### config.mk
export PLATFORM = asap7
export DESIGN_NAME = nes_button_events
export DESIGN_NICKNAME = d
export VERILOG_FILES = /design/src/rtl/nes_button_events.sv
export SDC_FILE = /design/constraint.sdc
export NUM_CORES = 1
export LEC_CHECK = 0
export BUFFER_PORTS_ARGS = -buffer_cell BUFx4_ASAP7_75t_R
export CORE_MARGIN = 2.5
export CORE_UTILIZATION = 40
export CORNER = TC
export CTS_BUF_LIST = BUFx16f_ASAP7_75t_R
export CTS_CLUSTER_DIAMETER = 25
export CTS_CLUSTER_SIZE = 8
export DETAILED_ROUTE_END_ITERATION = 10
export SLEW_MARGIN = 5
export SYNTH_ARGS = -nofsm -noshare
export SYNTH_HDL_FRONTEND = slang
export SYNTH_SLANG_ARGS = --single-unit
### constraint.sdc
# times in ps, capacitances in fF
create_clock -name clk -period 300 [get_ports clk]
set_clock_uncertainty 5 [all_clocks]
set_input_delay 45 -clock clk [delete_from_list [all_inputs] [get_ports clk]]
set_output_delay 45 -clock clk [all_outputs]
set_load 2 [all_outputs]
### src/rtl/nes_button_events.sv
// nes_button_events
//   Turns valid 8-bit NES button samples into a stream of press / release /
//   auto-repeat events. Each accepted sample is scanned one slot per cycle.
//   Slots 0..7 cover buttons 0..7. Slot 8 holds the optional repeat event.
//   Events are queued in a small FIFO that has a ready/valid output.
//
// Configuration macro: NES_EVENTS_REPEAT_EN
//   defined   -> repeat tracker and slot 8 are built
//   undefined -> no repeat tracker; REPEAT_DELAY / REPEAT_RATE are ignored
//
// Ports
//   clk            : clock, rising edge
//   i_rst_n        : synchronous active-low reset
//   i_valid        : one-cycle strobe, i_buttons holds a new sample
//   i_buttons[7:0] : 1 = pressed (A,B,Select,Start,Up,Down,Left,Right)
//   o_event_valid  : FIFO not empty
//   i_event_ready  : consumer accepts the head event
//   o_event_button : button index of the head event
//   o_event_kind   : 0 press, 1 release, 2 repeat
//   o_buttons_held : last accepted sample
//   o_busy         : scanner active, new samples are dropped
//   o_overflow     : sticky, a sample was dropped
module nes_button_events #(
  parameter int REPEAT_DELAY = 30,
  parameter int REPEAT_RATE  = 6,
  parameter int FIFO_DEPTH   = 4
) (
  input  logic       clk,
  input  logic       i_rst_n,
  input  logic       i_valid,
  input  logic [7:0] i_buttons,
  output logic       o_event_valid,
  input  logic       i_event_ready,
  output logic [2:0] o_event_button,
  output logic [1:0] o_event_kind,
  output logic [7:0] o_buttons_held,
  output logic       o_busy,
  output logic       o_overflow
);

  localparam int PW = (FIFO_DEPTH > 1) ? $clog2(FIFO_DEPTH) : 1;
  localparam int CW = PW + 1;

  localparam logic [1:0] KIND_PRESS   = 2'd0;
  localparam logic [1:0] KIND_RELEASE = 2'd1;

  typedef enum logic [1:0] {
    ST_IDLE = 2'd0,
    ST_SCAN = 2'd1,
    ST_RPT  = 2'd2
  } state_t;

  state_t         r_state;
  state_t         w_state_nxt;
  logic [2:0]     r_slot;
  logic [7:0]     r_press_mask;
  logic [7:0]     r_rel_mask;
  logic [7:0]     r_held;
  logic           r_overflow;

  logic [4:0]     r_mem [FIFO_DEPTH];
  logic [PW-1:0]  r_wptr;
  logic [PW-1:0]  r_rptr;
  logic [CW-1:0]  r_count;

  logic           w_accept;
  logic [7:0]     w_new_press;
  logic [7:0]     w_new_rel;
  logic           w_need_push;
  logic [4:0]     w_push_data;
  logic           w_full;
  logic           w_stall;
  logic           w_push;
  logic           w_pop;
  logic           w_not_empty;
  logic [4:0]     w_head;

  assign w_accept    = i_valid && (r_state == ST_IDLE);
  assign w_new_press = i_buttons & ~r_held;
  assign w_new_rel   = ~i_buttons & r_held;

  assign w_full      = (r_count == CW'(FIFO_DEPTH));
  assign w_not_empty = (r_count != {CW{1'b0}});
  // A pop in the same cycle cannot free a slot for the push: fullness is
  // taken from the registered count only.
  assign w_stall     = w_need_push && w_full;
  assign w_push      = w_need_push && !w_full;
  assign w_pop       = w_not_empty && i_event_ready;
  assign w_head      = r_mem[r_rptr];

`ifdef NES_EVENTS_REPEAT_EN
  localparam logic [1:0] KIND_REPEAT = 2'd2;

  logic       r_rpt_active;
  logic [2:0] r_rpt_btn;
  logic [7:0] r_rpt_cnt;
  logic       r_fire;

  // Highest set bit wins when several buttons go down in the same sample.
  function automatic logic [2:0] f_highest(input logic [7:0] mask);
    logic [2:0] idx;
    idx = 3'd0;
    for (int i = 0; i < 8; i++) begin
      if (mask[i]) begin
        idx = 3'(i);
      end
    end
    return idx;
  endfunction

  // Repeat tracker, evaluated once per accepted sample
  always_ff @(posedge clk) begin
    if (!i_rst_n) begin
      r_rpt_active <= 1'b0;
      r_rpt_btn    <= 3'd0;
      r_rpt_cnt    <= 8'd0;
      r_fire       <= 1'b0;
    end else if (w_accept) begin
      if (w_new_press != 8'd0) begin
        r_rpt_btn    <= f_highest(w_new_press);
        r_rpt_cnt    <= 8'(REPEAT_DELAY);
        r_rpt_active <= 1'b1;
        r_fire       <= 1'b0;
      end else if (r_rpt_active && i_buttons[r_rpt_btn]) begin
        // Counter reaching zero fires and reloads, so it never wraps.
        if (r_rpt_cnt <= 8'd1) begin
          r_fire    <= 1'b1;
          r_rpt_cnt <= 8'(REPEAT_RATE);
        end else begin
          r_fire    <= 1'b0;
          r_rpt_cnt <= r_rpt_cnt - 8'd1;
        end
      end else begin
        r_rpt_active <= 1'b0;
        r_fire       <= 1'b0;
      end
    end
  end
`else
  logic w_unused_cfg;
  assign w_unused_cfg = (REPEAT_DELAY != 0) ^ (REPEAT_RATE != 0);
`endif

  // State register, slot counter, sample latch and overflow flag
  always_ff @(posedge clk) begin
    if (!i_rst_n) begin
      r_state      <= ST_IDLE;
      r_slot       <= 3'd0;
      r_press_mask <= 8'd0;
      r_rel_mask   <= 8'd0;
      r_held       <= 8'd0;
      r_overflow   <= 1'b0;
    end else begin
      r_state <= w_state_nxt;
      if (w_accept) begin
        r_slot       <= 3'd0;
        r_press_mask <= w_new_press;
        r_rel_mask   <= w_new_rel;
        r_held       <= i_buttons;
      end else if ((r_state == ST_SCAN) && !w_stall && (r_slot != 3'd7)) begin
        r_slot <= r_slot + 3'd1;
      end
      if (i_valid && (r_state != ST_IDLE)) begin
        r_overflow <= 1'b1;
      end
    end
  end

  // Next-state logic
  always_comb begin
    w_state_nxt = r_state;
    case (r_state)
      ST_IDLE: begin
        if (w_accept) begin
          w_state_nxt = ST_SCAN;
        end else begin
          w_state_nxt = ST_IDLE;
        end
      end
      ST_SCAN: begin
        if (w_stall) begin
          w_state_nxt = ST_SCAN;
        end else if (r_slot == 3'd7) begin
`ifdef NES_EVENTS_REPEAT_EN
          w_state_nxt = ST_RPT;
`else
          w_state_nxt = ST_IDLE;
`endif
        end else begin
          w_state_nxt = ST_SCAN;
        end
      end
      ST_RPT: begin
        if (w_stall) begin
          w_state_nxt = ST_RPT;
        end else begin
          w_state_nxt = ST_IDLE;
        end
      end
      default: w_state_nxt = ST_IDLE;
    endcase
  end

  // Output logic: the event the current slot wants to push
  always_comb begin
    w_need_push = 1'b0;
    w_push_data = 5'd0;
    case (r_state)
      ST_SCAN: begin
        if (r_rel_mask[r_slot]) begin
          w_need_push = 1'b1;
          w_push_data = {r_slot, KIND_RELEASE};
        end else if (r_press_mask[r_slot]) begin
          w_need_push = 1'b1;
          w_push_data = {r_slot, KIND_PRESS};
        end else begin
          w_need_push = 1'b0;
          w_push_data = 5'd0;
        end
      end
      ST_RPT: begin
`ifdef NES_EVENTS_REPEAT_EN
        if (r_fire) begin
          w_need_push = 1'b1;
          w_push_data = {r_rpt_btn, KIND_REPEAT};
        end else begin
          w_need_push = 1'b0;
          w_push_data = 5'd0;
        end
`else
        w_need_push = 1'b0;
        w_push_data = 5'd0;
`endif
      end
      default: begin
        w_need_push = 1'b0;
        w_push_data = 5'd0;
      end
    endcase
  end

  // Event FIFO storage, pointers and occupancy
  always_ff @(posedge clk) begin
    if (!i_rst_n) begin
      for (int i = 0; i < FIFO_DEPTH; i++) begin
        r_mem[i] <= 5'd0;
      end
      r_wptr  <= {PW{1'b0}};
      r_rptr  <= {PW{1'b0}};
      r_count <= {CW{1'b0}};
    end else begin
      if (w_push) begin
        r_mem[r_wptr] <= w_push_data;
        r_wptr        <= r_wptr + PW'(1);
      end
      if (w_pop) begin
        r_rptr <= r_rptr + PW'(1);
      end
      case ({w_push, w_pop})
        2'b10:   r_count <= r_count + CW'(1);
        2'b01:   r_count <= r_count - CW'(1);
        default: r_count <= r_count;
      endcase
    end
  end

  // Event fields read as zero while the FIFO is empty.
  assign o_event_valid  = w_not_empty;
  assign o_event_button = w_not_empty ? w_head[4:2] : 3'd0;
  assign o_event_kind   = w_not_empty ? w_head[1:0] : 2'd0;
  assign o_buttons_held = r_held;
  assign o_busy         = (r_state != ST_IDLE);
  assign o_overflow     = r_overflow;

endmodule

Word-level counts from Yosys, hierarchy flattened
Memory sizes are Yosys's and may differ from the RTL's. A register that Yosys moved wholly into a read port is not among the register bits.
Index checks and enable logic that the tools add are counted.
{ "totals": {"mem_count": 1, "out_inout_bits": 16, "in_bits": 12, "mem_bits_rw": 20, "regBits": 37} }
{ "mem_list": {"columns": ["name", "words", "width", "rd", "rd_clocked_by_memory_dff", "write_ports", "line", "rtl"], "rows": [
  ["r_mem", 4, 5, 1, 1, 4, "61", "logic [4:0] r_mem [FIFO_DEPTH];"]
]} }
{ "classes": {"bitwise_logic": 5, "n_lt_le_gt_ge": 1, "eq_ne": 7, "n_reduce_logical": 15, "add_sub_neg": 5, "mux": 27} }
{ "ops": {"columns": ["operator", "n"], "rows": [
  ["$mux W5", 4],
  ["$and A8 B8 Y8", 2],
  ["$not A8 Y8", 2],
  ["$mux W1", 13],
  ["$mux W2", 5],
  ["$logic_and A1 B1 Y1", 7],
  ["$add A3 B1 Y3 const B", 2],
  ["$bmux W1 S3", 2],
  ["$eq A3 B3 Y1 const B", 2],
  ["$pmux W2 S3", 1],
  ["$pmux W3 S2", 1],
  ["$reduce_or A5 Y1", 1],
  ["$add A2 B1 Y2 const B", 2],
  ["$eq A2 B1 Y1 const B", 2],
  ["$eq A2 B2 Y1 const B", 2],
  ["$lt A3 B4 Y1 const B", 1],
  ["$reduce_bool A2 Y1", 2],
  ["$mux W3", 1],
  ["$ne A3 B3 Y1 const B", 1],
  ["$reduce_bool A3 Y1", 1],
  ["$sub A3 B1 Y3 const B", 1],
  ["$logic_not A1 Y1", 2],
  ["$logic_not A2 Y1", 1],
  ["$reduce_or A2 Y1", 1],
  ["$not A1 Y1", 1]
]} }

Longest topological paths before layout
Gate-level depths: netlist of the first run.
{ "logic_depth": {"word_depth": 11, "ltp_mapped": 8} }

Least setup slack after synthesis of the first run
Ideal clock, no wire load.
{ "synth_path": {"kind": "flip-flop to flip-flop", "startpoint": "reg r_slot[1]", "endpoint": "mem r_mem[2][2]", "t_arrival_ps": 303.9, "stages_incl_launch_ff": 8, "path_slack_ps": -29.0, "path_cell_list": "DFFHQNx1 BUFx2 OA211x2 OR4x1 AO32x1 BUFx3 NAND2x1 OA211x2"} }
{ "synth_lines": {"columns": ["element", "line", "rtl"], "rows": [
  ["from (decl)", "55", "logic [2:0] r_slot;"],
  ["from (signal assigned)", "161", "r_slot <= r_slot + 3'd1;"],
  ["to (decl)", "61", null]
]} }

==> impl_metrics.json, run 1 <==
{
  "io_buffers": 26,
  "power.density_mw_per_mm2": 11900,
  "cts_root_buf": "BUFx16f",
  "grtUsagem4_pct": 1.957,
  "start_kind": "flop",
  "synth_comb_area_leader": "compound AO/OA/AOI/OAI gates",
  "overflow": 0,
  "setup_tns_ps": -391.7,
  "ctsHoldBuffers": 0,
  "rrSetupSlack_ps": -25,
  "period_minus_slack_ps": 324.6,
  "cp.arrival_ps": 355,
  "clkLatencyLatePin_ps": 43,
  "clock_path_buffers": 2,
  "dr.pass1.iters": 4,
  "gr-usage-m3_pct": 7.663,
  "vias": 2533,
  "diodes": 0,
  "status": "finished with violations",
  "grt_use_m2_pct": 8.325,
  "wl_per_cell_microns": 1.624,
  "hpwlAfterDp_microns": 500.2,
  "whs_path_depth": 2,
  "synth_nets": 312,
  "worstSetupPathType": "reg2reg",
  "crit_fanout": 11,
  "die_area_sq_um": 215.9,
  "worstHoldStart": "i_buttons[1]",
  "finalWirelength_microns": 669,
  "violations": "setup timing",
  "post-route-period-util_pct": 108.2,
  "fin_nets": 353,
  "max_freq_mhz": 3080,
  "rsz0062_at_grt": "yes",
  "cts_tree": "built",
  "end_kind": "flop",
  "yosysWarnings": 1,
  "drc": 0,
  "ys_seq_elements": 54,
  "synthDistinctLibCells": 29,
  "synth_adder_area_share_pct": 0,
  "ios": 28,
  "grt_max_degree": 34,
  "synth-compound-area-share_pct": 26.61,
  "fill_cells": 491,
  "cap_viol_max_count": 0,
  "setup_viol": 24,
  "synthSimpleGateAreaFrac_pct": 18.04,
  "syn_to_final_growth_pct": 22.19,
  "yosysSeqAreaShare_pct": 41.89,
  "worstPathRequired_ps": 330,
  "hold_end": "o_buttons_held[1]$_SDFFE_PN0P_",
  "grt-busiest-layer": "M2",
  "grt_pass1_vias": 2450,
  "leakage_nw": 47.46,
  "grt_pass1_wl_microns": 1110,
  "cpMaxStageDelayCell": "DFFHQNx1",
  "routed-wl-m4_microns": 51,
  "fp.dieW_microns": 14.69,
  "std_cell_rows": 35,
  "drtAntennaViolNets": 0,
  "cts_htree_levels": 2,
  "worst_slack_ps": -24.63,
  "via_per_inst": 6.148,
  "first_iter_violations": 101,
  "cts-buffers-inserted": 5,
  "cts.sinks": 54,
  "grt_util_all_layers_pct": 3.884,
  "whs_ps": 25.21,
  "fin_total_pwr_w": 0.0005463,
  "start_util_pct": 41.38,
  "wl_m3_microns": 325,
  "max-slew-margin-rel_pct": 74.97,
  "synth-xor-area-share_pct": 2.133,
  "drv_slew": 0,
  "drive_gt1_share_pct": 37.13,
  "hold_violations": 0,
  "clk_pin_slew_ps": 17,
  "reg2reg_from": "r_slot[1]$_SDFFE_PP0P_",
  "synth_cells": 300,
  "wl_m2_microns": 280,
  "r2r.worst_path.cells": 8,
  "gp_congestion": 0.5308,
  "synth_area_per_cell_sq_um": 0.1253,
  "regToRegEndpoint": "r_mem[3][3]$_DFFE_PP_",
  "synth_area_sq_um": 37.59,
  "core_area_sq_um": 90.83,
  "hp-class": "in2reg",
  "ir_worst_vdd_uv": 4851,
  "crit_path_max_incr_delay_ps": 67,
  "worst_pin_slew_ps": 80.11,
  "die-height_microns": 14.69,
  "crit_chain": "BUFx6f -> NAND2x1 -> OA211x2 -> OR4x1 -> AO32x1 -> BUFx6f -> AO21x1 -> OA211x2"
}
==> flip-flops by register name, indices dropped and copies added (netlist names), named ones only <==
name	flops
r_mem	16
o_buttons_held	8
r_press_mask	8
r_rel_mask	8
r_count	3
r_slot	3
r_rptr	2
r_wptr	2
o_overflow	1
r_state	1
==> kinds of logic after synthesis <==
kind of cell,count (synthesis)
AOI/OAI and AO/OA,89
buffers and inverters,77
and+or+nand+nor,74
DFF,54
xor gates and xnor gates,5
other,1
==> area by class of cell <==
class | count | area, sq um | share of cell area (%)
sequential | 54 | 15.75 | 34.29
tap | 70 | 2.041 | 4.444
clock inverter | 1 | 0.3208 | 0.6984
clock buffer | 7 | 2.245 | 4.889
timing repair buffer | 54 | 5.278 | 11.49
tie | 1 | 0.04374 | 0.09524
multi-input combinational | 168 | 17.73 | 38.60
inverter | 57 | 2.522 | 5.492
==> cells in the mapped netlist, drive strengths merged <==
| cell type | count | area share [%] |
|---|---|---|
| INV | 57 | 6.7 |
| DFFHQN | 54 | 42 |
| NAND2 | 27 | 6.4 |
| OA211 | 27 | 8.4 |
| BUF | 20 | 4.5 |
| AND2 | 17 | 4.0 |
| AO32 | 17 | 5.3 |
| AO21 | 16 | 3.7 |
| AND3 | 9 | 2.1 |
| AO22 | 9 | 3.1 |
| OA21 | 9 | 2.4 |
| AND4 | 5 | 1.4 |
| AOI21 | 5 | 1.6 |
| OR3 | 5 | 1.2 |
| XNOR2 | 5 | 2.1 |
| NOR2 | 4 | 0.93 |
| OAI21 | 3 | 0.93 |
| OR4 | 3 | 0.81 |
| AO221 | 2 | 0.78 |
| AND5 | 1 | 0.31 |
| AOI22 | 1 | 0.39 |
| NAND3 | 1 | 0.43 |
| OR2 | 1 | 0.23 |
| OR5 | 1 | 0.31 |
| TIELO | 1 | 0.12 |
==> through the flow <==
| stage | cell area (sq um) | std cells | util, % | worst slack (ps) |
|---|---|---|---|---|
| floorplan | 37.78 | 300 | - | -21.25 |
| global placement | 42.72 | 397 | 47.03 | -28.82 |
| detailed placement | 42.72 | 397 | 47.03 | -32.64 |
| CTS | 45.91 | 412 | 50.55 | -21.70 |
| global route | 45.93 | 412 | 50.56 | -33.65 |
| finish | 45.93 | 412 | 50.56 | -24.63 |
==> per-layer routing <==
metal,vias to the layer above,part of all wire [%]
M1,1103,-
M2,1344,42
M3,73,49
M4,13,7.6
M5,0,1.8
M6,0,0
M7,-,0
==> what timing repair did <==
item                                    4_1_cts  5_1_grt
pin swaps                                     8        1
endpoints found under the setup margin       24       24
cloned                                        3        0
gates resized for setup                       4        1
setup buffers                                 4        0
==> cells in the final DEF, fill, tap and decap left out, types with 2 or more instances in the layout <==
master,n
XNOR2x2,5
OAI21x1,3
BUFx3,25
INVx1,56
DFFHQNx1,54
AND2x2,17
BUFx16f,7
OR3x1,5
NAND2x1,24
AND3x1,9
NOR2x1,4
BUFx6f,3
OR4x1,3
NAND2x2,3
AOI21x1,5
AND4x1,4
OA211x2,27
BUFx4,26
AO221x1,2
AO21x1,16
OA21x2,9
AO22x1,8
AO32x1,17
==> how the worst max path moves through the flow <==
stage	startpoint	end	slack (ps)	cells past startpoint
after detailed placement	r_slot[1]$_SDFFE_PP0P_	r_mem[1][4]$_SDFFCE_PN0P_	-33	9
after floorplan	r_slot[1]$_SDFFE_PP0P_	r_mem[3][2]$_DFFE_PP_	-21	8
after global placement	r_slot[1]$_SDFFE_PP0P_	r_mem[1][4]$_SDFFCE_PN0P_	-29	9
final	r_slot[1]$_SDFFE_PP0P_	r_mem[3][3]$_DFFE_PP_	-25	8
after CTS	r_slot[1]$_SDFFE_PP0P_	r_mem[1][0]$_SDFFCE_PN0P_	-22	9
after global routing	r_slot[1]$_SDFFE_PP0P_	r_mem[1][0]$_SDFFCE_PN0P_	-34	9
==> critical path: cells and delay by family (launching register included) <==
| kind | cells | cell delay (ps) |
|---|---|---|
| simple gates | 2 | 52 |
| compound gates | 4 | 134 |
| buf+inv | 2 | 54 |
| flops | 1 | 67 |
==> report_power, final <==
part	internal (W)	total [W]	switching [W]	leakage [nW]
clock network	0.000163	0.000248	0.0000848	3.72
logic	0.0000343	0.0000675	0.0000332	31.8
registers	0.000226	0.000231	0.00000476	11.9
No activity file was read; power rests on OpenSTA's default activity.
==> run 2, diff against run 1 <==
--- a/config.mk
+++ b/config.mk
@@ -5,8 +5,9 @@
 export SDC_FILE = /design/constraint.sdc
 export NUM_CORES = 1
 export LEC_CHECK = 0
+export ABC_CLOCK_PERIOD_IN_PS = 300
 export BUFFER_PORTS_ARGS = -buffer_cell BUFx4_ASAP7_75t_R
-export CORE_MARGIN = 2.5
+export CORE_MARGIN = 1.5
 export CORE_UTILIZATION = 40
 export CORNER = TC
 export CTS_BUF_LIST = BUFx16f_ASAP7_75t_R
==> run 2 against run 1 <==
Effect of this change:
- the flow still finishes with violations (setup timing)
- wire length is 5.1% lower
- maximum frequency is 3.5% higher
- core utilization shrank 1.5 points
- worst hold slack gained 2.4 ps
- global-route usage increased by 0.98 points
- register-to-register slack better by 11 ps
- non-clock buffer count is 3 lower
- sequential power is essentially flat
- combinational power decreased by 2%
- power fell by 9.2%
- critical path type unchanged
==> impl_metrics.json, run 2 (same netlist as run 1, synthesis figures left out) <==
{
  "crit_cells": 8,
  "largest_reg_flops": 16,
  "wl_per_cell_microns": 1.556,
  "rrSetupSlack_ps": -14,
  "drtAntennaViolNets": 0,
  "clock_path_buffers": 2,
  "top_register": "r_mem",
  "post-route-period-util_pct": 104.6,
  "grt_max_degree": 34,
  "hold_violations": 0,
  "routed-wl-m4_microns": 32,
  "setup_viol": 20,
  "end_kind": "flop",
  "whs_path_depth": 2,
  "die-height_microns": 12.69,
  "worst_slack_ps": -13.66,
  "cp_num_buf_inv": 2,
  "hp-class": "in2reg",
  "sw_frac_of_total_pct": 23.66,
  "worstSetupPathType": "reg2reg",
  "final_common_cell": "INVx1",
  "cts-buffers-inserted": 5,
  "diodes": 0,
  "setup_tns_ps": -137.9,
  "fp.dieW_microns": 12.69,
  "worstPathRequired_ps": 330,
  "start_kind": "flop",
  "via_per_inst": 6.373,
  "hpwlAfterDp_microns": 481.6,
  "fill_cells": 479,
  "power_frac_clock_pct": 40.0,
  "wl_m3_microns": 310,
  "violations": "setup timing",
  "cpMostUsedCell": "OA211x2",
  "fin_util_pct": 49.05,
  "regToRegEndpoint": "r_mem[1][3]$_SDFFCE_PN0P_",
  "crit_chain": "BUFx3 -> NAND2x1 -> OA211x2 -> OR4x1 -> AO32x2 -> BUFx6f -> AO21x1 -> OA211x2",
  "crit_path_max_incr_delay_ps": 54,
  "drv_slew": 0,
  "wl_m2_microns": 275,
  "gp_congestion": 0.5040,
  "rsz0062_at_grt": "yes",
  "crit_fanout": 9,
  "leakage_nw": 45.70,
  "cts.sinks": 54,
  "reg2reg_from": "r_slot[1]$_SDFFE_PP0P_",
  "internal_power_w": 0.0003787,
  "seqPwrFrac_pct": 46.7,
  "finalWirelength_microns": 635,
  "path_delay_family": "compound AO/OA/AOI/OAI gates",
  "io_buffers": 26,
  "grt_pass1_vias": 2398,
  "vias": 2600,
  "syn_to_final_growth_pct": 19.20,
  "startpoint": "r_slot[1]$_SDFFE_PP0P_",
  "grt_util_all_layers_pct": 4.864,
  "cpMaxStageDelayCell": "DFFHQNx1",
  "max_freq_mhz": 3188,
  "r2r.worst_path.cells": 8,
  "overflow": 0,
  "fin_nets": 350,
  "power.density_mw_per_mm2": 11070,
  "ir_worst_vdd_uv": 4245,
  "start_util_pct": 41.15,
  "endpoint": "r_mem[1][3]$_SDFFCE_PN0P_",
  "ios": 28,
  "p_comb_share_pct": 13.3,
  "cts_root_buf": "BUFx16f",
  "cts_tree": "built",
  "dr.pass1.iters": 4,
  "period_minus_slack_ps": 313.7,
  "final_cell_mix": "56 x INVx1, 54 x DFFHQNx1, 27 x OA211x2",
  "cts_htree_levels": 2,
  "drc": 0,
  "first_iter_violations": 28,
  "core_area_sq_um": 91.34,
  "cap_viol_max_count": 0,
  "status": "finished with violations",
  "drive_gt1_share_pct": 36.09,
  "grt_pass1_wl_microns": 1067,
  "std_cell_rows": 35,
  "switching_power_w": 0.0001174,
  "die_area_sq_um": 161.1,
  "worst_pin_slew_ps": 78.46,
  "clkLatencyLatePin_ps": 42,
  "max-slew-margin-rel_pct": 75.48,
  "clk_pin_slew_ps": 14,
  "cp.arrival_ps": 343
}
[run 2: through the flow]
stage	total power [W]	worst slack (ps)	hold slack [ps]	cell area, sq um	std cells
after global placement	0.0003016	-36.07	56.83	42.66	397
after floorplan	0.0002827	-21.25	47.09	37.78	300
after CTS	0.0004990	-12.86	28.55	44.80	408
after global routing	0.0005083	-21.18	26.45	44.80	408
after detailed placement	0.0003019	-38.57	57.80	42.66	397
final	0.0004961	-13.66	27.65	44.80	408
[run 2: layer usage]
| layer | global-route usage, % | vias up | share of wire (%) |
|---|---|---|---|
| M5 | 1.281 | 0 | 2.7 |
| M4 | 1.735 | 19 | 5.0 |
| M3 | 9.820 | 93 | 49 |
| M7 | 0 | - | 0 |
| M2 | 10.74 | 1392 | 43 |
| M1 | - | 1096 | - |
| M6 | 0 | 0 | 0 |
[run 2: layout make-up]
type,count,area (sq um),area share [%]
sequential,54,15.75,35.14
multi-input combinational,168,17.71,39.54
tie,1,0.04374,0.09762
timing repair buffer,51,4.957,11.06
clock buffer,5,1.604,3.580
clock inverter,2,0.1750,0.3905
inverter,57,2.522,5.630
tap,70,2.041,4.556
[run 2: worst min-delay path by stage]
| stage | startpoint | end | slack, ps |
|---|---|---|---|
| 4_1_cts | i_buttons[3] | o_buttons_held[3]$_SDFFE_PN0P_ | 29 |
| 3_5_place_dp | o_buttons_held[7]$_SDFFE_PN0P_ | r_press_mask[7]$_SDFFE_PN0P_ | 58 |
| 3_3_place_gp | o_buttons_held[2]$_SDFFE_PN0P_ | r_press_mask[2]$_SDFFE_PN0P_ | 57 |
| 2_1_floorplan | i_buttons[0] | o_buttons_held[0]$_SDFFE_PN0P_ | 47 |
| 5_1_grt | i_buttons[1] | o_buttons_held[1]$_SDFFE_PN0P_ | 26 |
| 6_report | i_buttons[2] | o_buttons_held[2]$_SDFFE_PN0P_ | 28 |
[run 2: repair_timing]
action	in CTS	in global routing
pin swaps	7	0
setup buffers	3	0
setup endpoints to repair	19	23
hold buffers	0	0
cloned	1	0
resized for setup	2	0
[run 2: power by group through the flow]
stage	clock, W	sequential (W)	combinational [W]
floorplan	0	0.000236	0.0000465
global placement	0	0.000238	0.0000641
detailed placement	0	0.000238	0.0000644
CTS	0.000200	0.000232	0.0000666
global route	0.000207	0.000232	0.0000697
finish	0.000199	0.000232	0.0000660
==> run 3, diff against run 2 <==
--- a/config.mk
+++ b/config.mk
@@ -7,6 +7,8 @@
 export LEC_CHECK = 0
 export ABC_CLOCK_PERIOD_IN_PS = 300
 export BUFFER_PORTS_ARGS = -buffer_cell BUFx4_ASAP7_75t_R
+export CELL_PAD_IN_SITES_DETAIL_PLACEMENT = 1
+export CELL_PAD_IN_SITES_GLOBAL_PLACEMENT = 1
 export CORE_MARGIN = 1.5
 export CORE_UTILIZATION = 40
 export CORNER = TC
@@ -14,6 +16,7 @@
 export CTS_CLUSTER_DIAMETER = 25
 export CTS_CLUSTER_SIZE = 8
 export DETAILED_ROUTE_END_ITERATION = 10
+export PLACE_DENSITY_LB_ADDON = 0.1
 export SLEW_MARGIN = 5
 export SYNTH_ARGS = -nofsm -noshare
 export SYNTH_HDL_FRONTEND = slang
==> constraint.sdc (replaced) <==
# times in ps, capacitances in fF
create_clock -name clk -period 300 [get_ports clk]
set_clock_uncertainty 5 [all_clocks]
set_input_delay 30 -clock clk [delete_from_list [all_inputs] [get_ports clk]]
set_output_delay 30 -clock clk [all_outputs]
set_load 2 [all_outputs]
==> run 3 against run 2 <==
Effect of this change:
- the run still ends with setup timing unresolved
- clock power is essentially flat
- die area stayed put
- maximum frequency decreased by 2.8%
- highest routed layer unchanged
- non-clock buffer count is 1 higher
==> impl_metrics.json, run 3 (same netlist as run 1, synthesis figures left out) <==
{
  "status": "finished with violations",
  "violations": "setup timing",
  "final_cell_mix": "57 x INVx1, 54 x DFFHQNx1, 27 x OA211x2",
  "worst_pin_slew_ps": 144.5,
  "cts_htree_levels": 2,
  "clock_path_buffers": 2,
  "cts_root_buf": "BUFx16f",
  "p_comb_share_pct": 13.7,
  "fin_nets": 351,
  "leakage_nw": 46.41,
  "start_util_pct": 41.15,
  "worstPathRequired_ps": 325,
  "first_iter_violations": 69,
  "wl_m2_microns": 297,
  "cpMostUsedCell": "BUFx6f",
  "top_register": "r_mem",
  "path_delay_family": "compound AO/OA/AOI/OAI gates",
  "cts.sinks": 54,
  "ff_latch_area_sq_um": 15.75,
  "power_frac_clock_pct": 39.6,
  "crit_fanout": 14,
  "worst_slack_ps": -22.72,
  "die_area_sq_um": 161.1,
  "finalNonFillerCells": 410,
  "hp-class": "in2reg",
  "vias": 2579,
  "r2r.worst_path.cells": 8,
  "io_buffers": 26,
  "switching_power_w": 0.0001173,
  "cp.arrival_ps": 348,
  "cpMaxStageDelayCell": "DFFHQNx1",
  "crit_chain": "BUFx3 -> OA211x2 -> OR4x1 -> AO32x1 -> BUFx6f -> BUFx6f -> AOI21x1 -> OA21x2",
  "fp.dieW_microns": 12.69,
  "wl_m3_microns": 348,
  "setup_viol": 23,
  "sw_frac_of_total_pct": 23.65,
  "final_common_cell": "INVx1",
  "power.density_mw_per_mm2": 11010,
  "hold_end": "o_buttons_held[2]$_SDFFE_PN0P_",
  "ios": 28,
  "grt_max_degree": 34,
  "rsz0062_at_grt": "yes",
  "fill_cells": 643,
  "worstHoldStart": "i_buttons[2]",
  "drtAntennaViolNets": 0,
  "hold_violations": 0,
  "internal_power_w": 0.0003788,
  "largest_reg_flops": 16,
  "clkLatencyLatePin_ps": 42,
  "cts-buffers-inserted": 5,
  "via_per_inst": 6.290,
  "max_freq_mhz": 3099,
  "grt_util_all_layers_pct": 5.400,
  "diodes": 0,
  "start_kind": "flop",
  "worstSetupPathType": "reg2reg",
  "rrSetupSlack_ps": -23,
  "end_kind": "flop",
  "routed-wl-m4_microns": 32,
  "regToRegEndpoint": "r_mem[2][4]$_SDFFCE_PN0P_",
  "gp_congestion": 0.5024,
  "syn_to_final_growth_pct": 19.90,
  "grt_pass1_wl_microns": 1163,
  "reg2reg_from": "r_slot[0]$_SDFFE_PP0P_",
  "grt_pass1_vias": 2564,
  "whs_path_depth": 2,
  "period_minus_slack_ps": 322.7,
  "drc": 0,
  "wl_per_cell_microns": 1.690,
  "dr.pass1.iters": 3,
  "multiInputGateArea_sq_um": 17.73,
  "max-slew-margin-rel_pct": 54.84,
  "overflow": 0,
  "cap_viol_max_count": 0,
  "dp.cells": 397,
  "seqPwrFrac_pct": 46.7,
  "core_area_sq_um": 91.34,
  "drv_slew": 0,
  "post-route-period-util_pct": 107.6,
  "drive_gt1_share_pct": 36.47,
  "cp_num_buf_inv": 3,
  "clk_pin_slew_ps": 14,
  "finalWirelength_microns": 693,
  "hpwlAfterDp_microns": 520.8,
  "crit_path_max_incr_delay_ps": 68,
  "whs_ps": 12.55,
  "cts_tree": "built",
  "die-height_microns": 12.69,
  "ir_worst_vdd_uv": 3236,
  "std_cell_rows": 35
}
[run 3: changes by cell type in the layout (fill, tap and decap cells not counted), sizes merged]
cell / previous run / this run
INV: 59 / 60
BUF: 56 / 57
[run 3: layout make-up]
type | count | share of cell area [%]
clock buffers | 5 | 3.559
clock inverters | 3 | 0.3559
inverters | 57 | 5.597
multi-input cells | 168 | 39.34
flip-flops and latches | 54 | 34.94
well taps | 70 | 4.529
tie cells | 1 | 0.09706
repair buffers | 52 | 11.58
[run 3: per-stage QoR]
step,util (%),power (W),worst slack [ps],TNS (ps),instance area [sq um]
finish,49.34,0.0004961,-22.72,-387.4,45.07
global route,49.34,0.0005095,-31.13,-579.3,45.07
CTS,49.11,0.0004994,-24.94,-434.7,44.86
detailed placement,46.77,0.0003035,-33.17,-509.6,42.72
global placement,46.77,0.0003028,-29.74,-454.4,42.72
floorplan,-,0.0002827,-21.25,-223.1,37.78
[run 3: repair_timing]
action,4_1_cts,5_1_grt
cloned,0,0
setup endpoints to repair,24,24
setup buffers,3,2
pin swaps,6,2
hold buffers,0,0
resized for setup,3,1
[run 3: layer usage]
| metal | global-route usage [%] | share of wire [%] | up-vias |
|---|---|---|---|
| M1 | - | - | 1099 |
| M2 | 11.49 | 43 | 1400 |
| M3 | 11.21 | 50 | 60 |
| M4 | 1.979 | 4.6 | 20 |
| M5 | 1.432 | 1.9 | 0 |
| M6 | 0 | 0 | 0 |
| M7 | 0 | 0 | - |
[run 3: power groups by stage]
stage / Combinational [W] / Clock (W) / Sequential (W)
finish: 0.0000682 / 0.000196 / 0.000232
global route: 0.0000721 / 0.000206 / 0.000232
CTS: 0.0000681 / 0.000199 / 0.000232
detailed placement: 0.0000659 / 0 / 0.000238
global placement: 0.0000654 / 0 / 0.000237
floorplan: 0.0000465 / 0 / 0.000236
[run 3: worst max-delay path by stage]
stage / startpoint / end / slack, ps / cells past startpoint
floorplan: r_slot[1]$_SDFFE_PP0P_ / r_mem[3][2]$_DFFE_PP_ / -21 / 8
global route: r_slot[0]$_SDFFE_PP0P_ / r_mem[1][0]$_SDFFCE_PN0P_ / -31 / 8
finish: r_slot[0]$_SDFFE_PP0P_ / r_mem[2][4]$_SDFFCE_PN0P_ / -23 / 8
CTS: r_slot[0]$_SDFFE_PP0P_ / r_mem[2][4]$_SDFFCE_PN0P_ / -25 / 8
detailed placement: r_slot[1]$_SDFFE_PP0P_ / r_mem[2][4]$_SDFFCE_PN0P_ / -33 / 9
global placement: r_slot[1]$_SDFFE_PP0P_ / r_mem[2][4]$_SDFFCE_PN0P_ / -30 / 9
[run 3: worst reg2reg max path, stage delays in order, from the launching register on]
cell	delay [ps]
DFFHQNx1	68
BUFx3	32
OA211x2	37
OR4x1	45
AO32x1	37
BUFx6f	26
BUFx6f	25
AOI21x1	11
OA21x2	24
